<file path="src/rtl/demux_tdm_pkg.sv">
// Shared types and constants for the 4-channel TDM demultiplexer.
package demux_tdm_pkg;

  localparam int unsigned NUM_CH = 4;

  typedef logic [1:0] slot_t;

  typedef enum logic {
    HUNT   = 1'b0,
    LOCKED = 1'b1
  } state_t;

endpackage : demux_tdm_pkg

</file>
<file path="src/rtl/tdm_slot_counter.sv">
// Wrapping 2-bit slot counter. Priority order: clear, then load-to-1, then advance.
module tdm_slot_counter
  import demux_tdm_pkg::*;
(
  input  logic  clk,
  input  logic  rst_n,
  input  logic  clear,
  input  logic  load1,
  input  logic  advance,
  output slot_t slot
);

  slot_t slot_q, slot_d;

  always_comb begin
    slot_d = slot_q;
    if (clear) begin
      slot_d = '0;
    end else if (load1) begin
      slot_d = slot_t'(1);
    end else if (advance) begin
      slot_d = slot_q + slot_t'(1);
    end
  end

  always_ff @(posedge clk or negedge rst_n) begin
    if (!rst_n) begin
      slot_q <= '0;
    end else begin
      slot_q <= slot_d;
    end
  end

  assign slot = slot_q;

endmodule : tdm_slot_counter

</file>
<file path="src/rtl/demux1_4_tdm.sv">
// 1:4 TDM demultiplexer: aligns to frame_sync on slot 0 and emits all four channels per frame.
// Define TDM_LOSS_DETECT_EN to drop lock on a missing slot-0 sync; otherwise flywheel mode.
module demux1_4_tdm
  import demux_tdm_pkg::*;
#(
  parameter int unsigned WIDTH = 1
) (
  input  logic             clk,
  input  logic             rst_n,
  input  logic [WIDTH-1:0] din,
  input  logic             din_valid,
  input  logic             frame_sync,
  output logic [WIDTH-1:0] y0,
  output logic [WIDTH-1:0] y1,
  output logic [WIDTH-1:0] y2,
  output logic [WIDTH-1:0] y3,
  output logic             frame_valid,
  output logic             locked,
  output logic             sync_err,
  output logic [1:0]       slot
);

  state_t           state_q, state_d;
  logic [WIDTH-1:0] stage_q [NUM_CH-1];
  logic [WIDTH-1:0] stage_d [NUM_CH-1];
  logic [WIDTH-1:0] y_q     [NUM_CH];
  logic [WIDTH-1:0] y_d     [NUM_CH];
  logic             frame_valid_q, frame_valid_d;
  logic             sync_err_q, sync_err_d;
  logic             cnt_clear, cnt_load1, cnt_advance;
  slot_t            slot_cur;

  tdm_slot_counter u_slot_counter (
    .clk     (clk),
    .rst_n   (rst_n),
    .clear   (cnt_clear),
    .load1   (cnt_load1),
    .advance (cnt_advance),
    .slot    (slot_cur)
  );

  always_comb begin
    state_d       = state_q;
    stage_d       = stage_q;
    y_d           = y_q;
    frame_valid_d = 1'b0;
    sync_err_d    = 1'b0;
    cnt_clear     = 1'b0;
    cnt_load1     = 1'b0;
    cnt_advance   = 1'b0;

    unique case (state_q)
      HUNT: begin
        if (din_valid && frame_sync) begin
          stage_d[0] = din;
          cnt_load1  = 1'b1;
          state_d    = LOCKED;
        end
      end
      LOCKED: begin
        if (din_valid) begin
          if (frame_sync && (slot_cur != '0)) begin
            // Early sync: restart the frame at this sample, partial frame is abandoned
            sync_err_d = 1'b1;
            stage_d[0] = din;
            cnt_load1  = 1'b1;
`ifdef TDM_LOSS_DETECT_EN
          end else if (!frame_sync && (slot_cur == '0)) begin
            sync_err_d = 1'b1;
            cnt_clear  = 1'b1;
            state_d    = HUNT;
`endif
          end else begin
            cnt_advance = 1'b1;
            unique case (slot_cur)
              2'd0: stage_d[0] = din;
              2'd1: stage_d[1] = din;
              2'd2: stage_d[2] = din;
              2'd3: begin
                y_d[0]        = stage_q[0];
                y_d[1]        = stage_q[1];
                y_d[2]        = stage_q[2];
                y_d[3]        = din;
                frame_valid_d = 1'b1;
              end
              default: ;
            endcase
          end
        end
      end
      default: state_d = HUNT;
    endcase
  end

  always_ff @(posedge clk or negedge rst_n) begin
    if (!rst_n) begin
      state_q       <= HUNT;
      stage_q       <= '{default: '0};
      y_q           <= '{default: '0};
      frame_valid_q <= 1'b0;
      sync_err_q    <= 1'b0;
    end else begin
      state_q       <= state_d;
      stage_q       <= stage_d;
      y_q           <= y_d;
      frame_valid_q <= frame_valid_d;
      sync_err_q    <= sync_err_d;
    end
  end

  assign y0          = y_q[0];
  assign y1          = y_q[1];
  assign y2          = y_q[2];
  assign y3          = y_q[3];
  assign frame_valid = frame_valid_q;
  assign sync_err    = sync_err_q;
  assign locked      = (state_q == LOCKED);
  assign slot        = slot_cur;

endmodule : demux1_4_tdm

</file>
<file path="config.mk">
export PLATFORM = asap7
export DESIGN_NAME = demux1_4_tdm
export DESIGN_NICKNAME = d
export VERILOG_FILES = /design/src/rtl/demux_tdm_pkg.sv /design/src/rtl/tdm_slot_counter.sv /design/src/rtl/demux1_4_tdm.sv
export SDC_FILE = /design/constraint.sdc
export NUM_CORES = 1
export LEC_CHECK = 0
export CORE_AREA = 1 1 5.1 5.3
export CORNER = BC
export CTS_CLUSTER_DIAMETER = 10
export DETAILED_ROUTE_END_ITERATION = 6
export DIE_AREA = 0 0 6.1 6.3
export DONT_BUFFER_PORTS = 1
export GPL_TIMING_DRIVEN = 0
export PLACE_DENSITY = 0.73
export SYNTH_ARGS = -nofsm -noshare
export SYNTH_HDL_FRONTEND = slang
export SYNTH_SLANG_ARGS = --single-unit
export TNS_END_PERCENT = 20
</file>
<file path="constraint.sdc">
# times in ps, capacitances in fF
create_clock -name clk -period 180 [get_ports clk]
set_input_delay 0 -clock clk [delete_from_list [all_inputs] [get_ports clk]]
set_output_delay 0 -clock clk [all_outputs]
set_load 0.5 [all_outputs]
</file>
==> results of run 1 <==
power breakdown:
| part | internal [W] | switching (W) | total (W) |
|---|---|---|---|
| registers | 0.000133 | 0.0000193 | 0.000152 |
| logic | 0.0000492 | 0.0000379 | 0.0000870 |
| clock network | 0.0000472 | 0.0000333 | 0.0000805 |
sequential cells by signal, indices dropped and copies added (netlist names):
signal,flops
u_slot_counter.slot,2
y3,1
y0,1
y2,1
locked,1
stage_q,3
sync_err,1
y1,1
frame_valid,1
metrics by stage:
step	total power (W)	utilization (%)	instance area, sq um	std cells	hold WS, ps
finish	0.000320	66.6	10.9	114	4.00
CTS	0.000322	66.6	10.9	114	3.52
global route	0.000330	66.6	10.9	114	5.23
global placement	0.000230	58.0	9.51	96	-16.7
detailed placement	0.000231	58.0	9.51	96	-16.7
floorplan	0.000224	-	8.63	66	-16.9
worst max-delay path by stage:
stage	startpoint	to	cells past startpoint
after global placement	locked	y1	3
after detailed placement	locked	y1	3
after global routing	u_slot_counter.slot[1]	stage_q[1]	5
final	u_slot_counter.slot[1]	stage_q[1]	5
after floorplan	locked	y1	3
after CTS	u_slot_counter.slot[1]	stage_q[1]	5
worst register-to-register path, delay by kind of cell (launching register included):
family / cells / stage delay [ps]
AND/OR/NAND/NOR: 2 / 52
flip-flops: 1 / 53
AO/OA/AOI/OAI: 1 / 16
buffers and inverters: 2 / 24
cells in the mapped netlist (all sizes together):
cell type / n
DFFASRHQN: 12
OA21: 7
AO21: 4
TIEHI: 1
NAND2: 6
AND2: 2
OAI21: 1
INV: 13
OR2: 1
AND4: 1
OR4: 1
AOI21: 2
OR5: 3
BUF: 1
layout make-up:
cell class	instances	area (sq um)
clock buffers	4	0.394
repair buffers	14	1.02
well taps	30	0.875
tie cells	12	0.525
plain buffers	1	0.117
multi-input cells	28	2.80
flip-flops and latches	12	4.55
fillers	95	5.48
inverters	13	0.642
cell families after synthesis:
kind of cell	count (synthesis)	synth area share (%)
AOI/OAI and AO/OA	14	17.4
and+or+nand+nor	14	17.0
buffers and inverters	14	9.30
DFF	12	55.8
other	1	0.537
placed cells by master (no fill, tap or decap):
cell,n
OR5x1,2
AO21x1,4
OAI21x1,1
BUFx8,1
OR2x2,1
BUFx4f,1
INVx4,1
BUFx2,17
AOI21x1,2
OR4x2,1
OR5x2,1
INVx3,1
DFFASRHQNx1,12
INVx1,11
AND2x2,2
AND4x2,1
OA21x2,7
NAND2x1,6
TIEHIx1,12
metal layers:
layer | share of wire (%) | track usage [%] | vias to the layer above
M2 | 32 | 7.81 | 305
M3 | 50 | 8.62 | 26
M5 | 4.0 | 2.72 | 0
M6 | 0 | 0 | 0
M4 | 13 | 3.33 | 10
M7 | 0 | 0 | -
M1 | - | - | 222
repair_timing:
action	in CTS	in global routing
resized for setup	0	0
hold buffers	14	0
setup buffers	0	0
hold endpoints to repair	21	0
==> flow_summary.json, run 1 <==
{
  "status": "finished, final reports clean",
  "wire_per_inst_microns": 1.10,
  "clkTransAtPathRegs_ps": 16,
  "min_period_ps": 156,
  "m2_length_microns": 40,
  "startpoint_type": "register",
  "max_freq_ghz": 6.40,
  "dp_hpwl_microns": 92.8,
  "syn_area_per_cell_sq_um": 0.148,
  "cp_cell_sequence": "INVx1 > OR5x1 > NAND2x1 > OA21x2 > BUFx2",
  "dr.pass1.iters": 3,
  "yosys_warnings": 1,
  "netlist_area_sq_um": 8.15,
  "required_ps": 199,
  "crit_path_top_delay_cell": "DFFASRHQNx1",
  "relSlewSlack_pct": 87.4,
  "grt_max_degree": 13,
  "ctsHtreeMaxLevel": 1,
  "clock-sinks": 12,
  "wl_microns": 125,
  "r2r_slack_ps": 24,
  "tightest_slew_ps": 40.4,
  "fin_tns_setup_ps": 0,
  "hold_viol": 0,
  "r2r-end": "stage_q[1]",
  "dr.first_iter.drc_count": 4,
  "core_sq_um": 16.4,
  "drc_errors": 0,
  "hold_class": "in2async",
  "cts_buffers": 3,
  "drt-vias-per-instance": 4.94,
  "maxCapViolCount": 0,
  "period_share_pct": 86.8,
  "path_buf_inv": 2,
  "num_rows": 15,
  "grt_pass1_vias": 555,
  "antennaDiodeCount": 0,
  "track_usage_pct": 4.53,
  "ios": 14,
  "synth_area_leaders": "DFFASRHQNx1 (56%), OA21x2 (8.8%), NAND2x1 (6.4%)",
  "final-max-slew-violation-count": 0,
  "peakVddDrop_mv": 6.24,
  "synth_area_leader_cell": "DFFASRHQNx1",
  "yosys.area.top_type_share_pct": 55.8,
  "num_vias": 563,
  "clock_latency_ps": 30,
  "cts_tree": "done",
  "slowest_delay_ps": 53,
  "yosysUniqueCellTypes": 17,
  "yosysSeqAreaShare_pct": 55.8,
  "layout-drive-gt1-share_pct": 40.5,
  "crit_type": "reg2reg",
  "start_util_pct": 49.7,
  "dr_wl_m3_microns": 63,
  "syn_to_final_growth_pct": 34.0,
  "timing.rr.start": "u_slot_counter.slot[1]",
  "crit_fanout": 5,
  "r2r_cells": 5,
  "cts_buffer_depth": 2,
  "antenna_left": 0,
  "rsz0062_at_grt": "false",
  "dp_slack_ps": 32.4,
  "die_y_microns": 6.30,
  "overflow": 0,
  "end_kind": "register",
  "crit_family": "flip-flops",
  "worst_slack_ps": 23.7,
  "cts-root-buf": "BUFx2",
  "place.gp.congestion": 0.504,
  "worstPathArrival_ps": 175,
  "setup_violations": 0,
  "fin_worst_skew_ps": 1.72,
  "die_x_microns": 6.10,
  "wl_m4_microns": 16,
  "portBuffers": 0,
  "netlist_instances": 55,
  "die-area_sq_um": 38.4,
  "power_density_nw_per_um2": 29300,
  "p_leak_nw": 4.98,
  "grt_pass1_wl_microns": 213,
  "ys_seq_elements": 12,
  "num-nets-final": 90
}
(Power assumes the default switching activity.)
==> run 2: changes to the inputs <==
- CORE_AREA: 1 1 5.1 5.3 -> 1.5 1.5 5.6 5.8
- DIE_AREA: 0 0 6.1 6.3 -> 0 0 7.1 7.3
==> flow_summary.json, run 2 (synthesized netlist as in run 1, its figures left out) <==
{
  "antennaDiodeCount": 0,
  "fin_tns_setup_ps": 0,
  "power_w": 0.000325,
  "grt_pass1_wl_microns": 234,
  "num_rows": 15,
  "num_vias": 578,
  "status": "finished, final reports clean",
  "crit_type": "reg2reg",
  "m2_length_microns": 50,
  "slowest_delay_ps": 53,
  "crit_fanout": 5,
  "cts_buffer_depth": 2,
  "hold_buffers": 15,
  "max_flop_register": "stage_q",
  "antenna_left": 0,
  "cts.repair.resized": 0,
  "final_common_cell": "BUFx2",
  "num-nets-final": 91,
  "relSlewSlack_pct": 87.4,
  "die_y_microns": 7.30,
  "dp_hpwl_microns": 101,
  "crit_path_top_delay_cell": "DFFASRHQNx1",
  "busiest_layer": "M3",
  "dr.first_iter.drc_count": 14,
  "required_ps": 198,
  "nFillCells": 81,
  "r2r-end": "stage_q[0]",
  "dr.pass1.iters": 4,
  "clock-sinks": 12,
  "gr-usage-m3_pct": 6.94,
  "end_kind": "register",
  "dr_wl_m3_microns": 66,
  "peakVddDrop_mv": 8.37,
  "wl_microns": 141,
  "startpoint_type": "register",
  "r2r_cells": 5,
  "cts_tree": "done",
  "die-area_sq_um": 51.8,
  "place.gp.congestion": 0.506,
  "drt-vias-per-instance": 5.03,
  "layout-drive-gt1-share_pct": 41.2,
  "portBuffers": 0,
  "period_share_pct": 87.6,
  "die_x_microns": 7.10,
  "cp_cell_sequence": "INVx1 > OR5x1 > NAND2x1 > OA21x2 > BUFx2",
  "worstPathArrival_ps": 176,
  "ios": 14,
  "mostFrequentLayoutCells": "BUFx2 (18), DFFASRHQNx1 (12), TIEHIx1 (12)",
  "drc_errors": 0,
  "track_usage_pct": 3.69,
  "path_buf_inv": 2,
  "clock_latency_ps": 30,
  "tightest_slew_ps": 40.4,
  "wl_m4_microns": 14,
  "p_leak_nw": 5.04,
  "cts_buffers": 3,
  "ctsHtreeMaxLevel": 1,
  "grt_util_m4_pct": 2.51,
  "core_sq_um": 16.4,
  "clkTransAtPathRegs_ps": 18,
  "grt_pass1_vias": 562,
  "m2_usage_pct": 6.78,
  "wire_per_inst_microns": 1.23,
  "grt_max_degree": 13,
  "postLayoutCoreUtil_pct": 67.0,
  "overflow": 0,
  "r2r_slack_ps": 22,
  "setup_violations": 0,
  "cts_setup_buffers": 0,
  "final-max-slew-violation-count": 0,
  "fin_worst_skew_ps": 1.45,
  "timing.rr.start": "u_slot_counter.slot[0]",
  "power_density_nw_per_um2": 29600,
  "hold_class": "in2async",
  "maxCapViolCount": 0,
  "rsz0062_at_grt": "false",
  "max_freq_ghz": 6.34,
  "hold_viol": 0,
  "cts-root-buf": "BUFx2",
  "min_period_ps": 158,
  "syn_to_final_growth_pct": 34.9,
  "start_util_pct": 49.7,
  "crit_family": "flip-flops",
  "largest_reg_flops": 3
}
==> run 2: through the flow <==
stage          cell area (sq um)  std cells  hold WS (ps)  setup WS (ps)
2_1_floorplan               8.63         66         -16.9           38.2
3_3_place_gp                9.51         96         -16.6           32.8
3_5_place_dp                9.51         96         -16.7           32.5
4_1_cts                     11.0        115          3.53           22.6
5_1_grt                     11.0        115          5.00           16.5
6_report                    11.0        115          3.73           22.2
==> run 2: worst register-to-register path, delay by kind of cell (launching register included) <==
kind | cells | stage delay (ps)
buffers and inverters | 2 | 31
DFF | 1 | 53
and+or+nand+nor | 2 | 46
AOI/OAI and AO/OA | 1 | 16
==> run 2: layer usage <==
metal  up-vias  share of wire, %
M7           -                 0
M1         224                 -
M5           0               6.4
M6           0                 0
M4          12               9.9
M3          29                47
M2         313                35
==> run 2: final cells by class <==
type / instances / area, sq um / area share [%]
Clock buffer: 4 / 0.394 / 3.58
Tap cell: 30 / 0.875 / 7.96
Sequential cell: 12 / 4.55 / 41.4
Multi-Input combinational cell: 28 / 2.80 / 25.5
Tie cell: 12 / 0.525 / 4.77
Inverter: 13 / 0.642 / 5.84
Buffer: 1 / 0.117 / 1.06
Timing Repair Buffer: 15 / 1.09 / 9.95
==> run 2: how the worst max path moves through the flow <==
stage / depth (start not counted) / slack (ps) / endpoint / startpoint
6_report: 5 / 22 / stage_q[0] / u_slot_counter.slot[0]
5_1_grt: 5 / 17 / stage_q[0] / u_slot_counter.slot[0]
4_1_cts: 5 / 23 / stage_q[0] / u_slot_counter.slot[0]
3_5_place_dp: 3 / 33 / y1 / locked
3_3_place_gp: 3 / 33 / y1 / locked
2_1_floorplan: 3 / 38 / y1 / locked
==> run 2: power by group <==
part / internal, W / total (W) / leakage, nW / switching (W)
clock: 0.0000472 / 0.0000821 / 0.283 / 0.0000348
sequential: 0.000133 / 0.000152 / 1.45 / 0.0000193
combinational: 0.0000514 / 0.0000908 / 3.31 / 0.0000394
==> run 3: changes to the inputs <==
- clock period: 180 -> 150 ps (I/O delays scaled with it)
==> flow_summary.json, run 3 (synthesized netlist as in run 1, its figures left out) <==
{
  "dpl.cell_count": 96,
  "cts_buffers": 3,
  "dr.pass1.iters": 4,
  "status": "finished, violations left",
  "ios": 14,
  "failed_checks": "setup timing",
  "dr.first_iter.drc_count": 15,
  "antennaDiodeCount": 0,
  "crit_fanout": 6,
  "max_freq_ghz": 6.58,
  "cts_buffer_depth": 2,
  "maxCapViolCount": 0,
  "hold-worst-slack_ps": 4.65,
  "crit_type": "reg2reg",
  "required_ps": 167,
  "setup_violations": 2,
  "mostFrequentLayoutCells": "BUFx2 (17), DFFASRHQNx1 (12), TIEHIx1 (12)",
  "dp_slack_ps": 2.54,
  "wire_per_inst_microns": 1.23,
  "final-max-slew-violation-count": 0,
  "syn_to_final_growth_pct": 36.9,
  "die_x_microns": 7.10,
  "relSlewSlack_pct": 88.1,
  "clock_latency_ps": 30,
  "die-area_sq_um": 51.8,
  "grt_pass1_vias": 563,
  "overflow": 0,
  "fin_worst_skew_ps": 1.99,
  "wl_microns": 143,
  "p_leak_nw": 5.28,
  "grt_pass1_wl_microns": 234,
  "cts-root-buf": "BUFx2",
  "num_vias": 590,
  "period_share_pct": 101,
  "num-nets-final": 92,
  "peakVddDrop_mv": 9.50,
  "drt-vias-per-instance": 5.09,
  "hold_viol": 0,
  "postLayoutCoreUtil_pct": 68.0,
  "die_y_microns": 7.30,
  "min_period_ps": 152,
  "clkTransAtPathRegs_ps": 17,
  "start_util_pct": 49.7,
  "startpoint_type": "register",
  "dp_hpwl_microns": 101,
  "drc_errors": 0,
  "grt_max_degree": 13,
  "ctsHtreeMaxLevel": 1,
  "worst_slack_ps": -2.01,
  "core_sq_um": 16.4,
  "num_rows": 15,
  "end_kind": "register",
  "antenna_left": 0,
  "final_common_cell": "BUFx2",
  "clock-sinks": 12,
  "layout-drive-gt1-share_pct": 41.9,
  "max_flop_register": "stage_q",
  "power_density_nw_per_um2": 35000,
  "instances_no_fill": 116,
  "place.gp.congestion": 0.506,
  "r2r_cells": 3,
  "rsz0062_at_grt": "true",
  "cts_tree": "done",
  "track_usage_pct": 3.71,
  "power_w": 0.000390,
  "largest_reg_flops": 3,
  "hold_class": "in2async",
  "portBuffers": 0,
  "worstPathArrival_ps": 169,
  "tightest_slew_ps": 38.1
}
==> run 3: changes by cell type in the layout (fill, tap and decap cells not counted), sizes merged <==
| cell | previous run | this run |
|---|---|---|
| BUF | 20 | 21 |
==> run 3: layer usage <==
layer	track usage [%]	wire (microns)	part of all wire, %
M6	0	0	0
M2	6.71	50	35
M7	0	0	0
M5	2.04	10	7.0
M4	2.51	14	9.8
M3	7.06	67	47
==> run 3: worst paths after layout <==
kind                            slack (ps)    endpoint                   start
worst max-delay path                    -2          y2  u_slot_counter.slot[1]
worst min-delay path                     5          y1                   rst_n
worst max register to register          -2          y2  u_slot_counter.slot[1]
worst min register to register          41          y1              stage_q[1]
max in group asynchronous              135  stage_q[0]                   rst_n
min in group clk                         7          y3                     din
==> run 3: cell type report <==
cell class	instances	area (sq um)
fillers	81	5.25
flip-flops and latches	12	4.55
multi-input cells	28	2.86
repair buffers	16	1.20
well taps	30	0.875
inverters	13	0.642
tie cells	12	0.525
clock buffers	4	0.394
plain buffers	1	0.117
==> run 3: power breakdown <==
part | switching [W] | internal, W | leakage (nW) | total, W
logic | 0.0000467 | 0.0000616 | 3.55 | 0.000108
clock network | 0.0000411 | 0.0000567 | 0.283 | 0.0000978
registers | 0.0000244 | 0.000160 | 1.45 | 0.000184
total | 0.000112 | 0.000278 | 5.28 | 0.000390
==> run 3: critical path, stage by stage, from the launching register on <==
cell         delay [ps]
DFFASRHQNx1          54
OR5x2                54
AND2x2               21
AOI21x1               8
==> run 3: metrics by stage <==
stage	setup TNS [ps]	cell area, sq um
floorplan	0	8.63
global placement	0	9.51
detailed placement	0	9.51
CTS	0	11.1
global route	-9.25	11.2
finish	-2.53	11.2
==> run 3: repair_timing <==
item,in CTS,in global routing
endpoints found under the setup margin,2,3
gates resized for setup,0,1
setup buffers,2,0
hold buffers,14,0
hold endpoints to repair,21,0
pin swaps,0,1
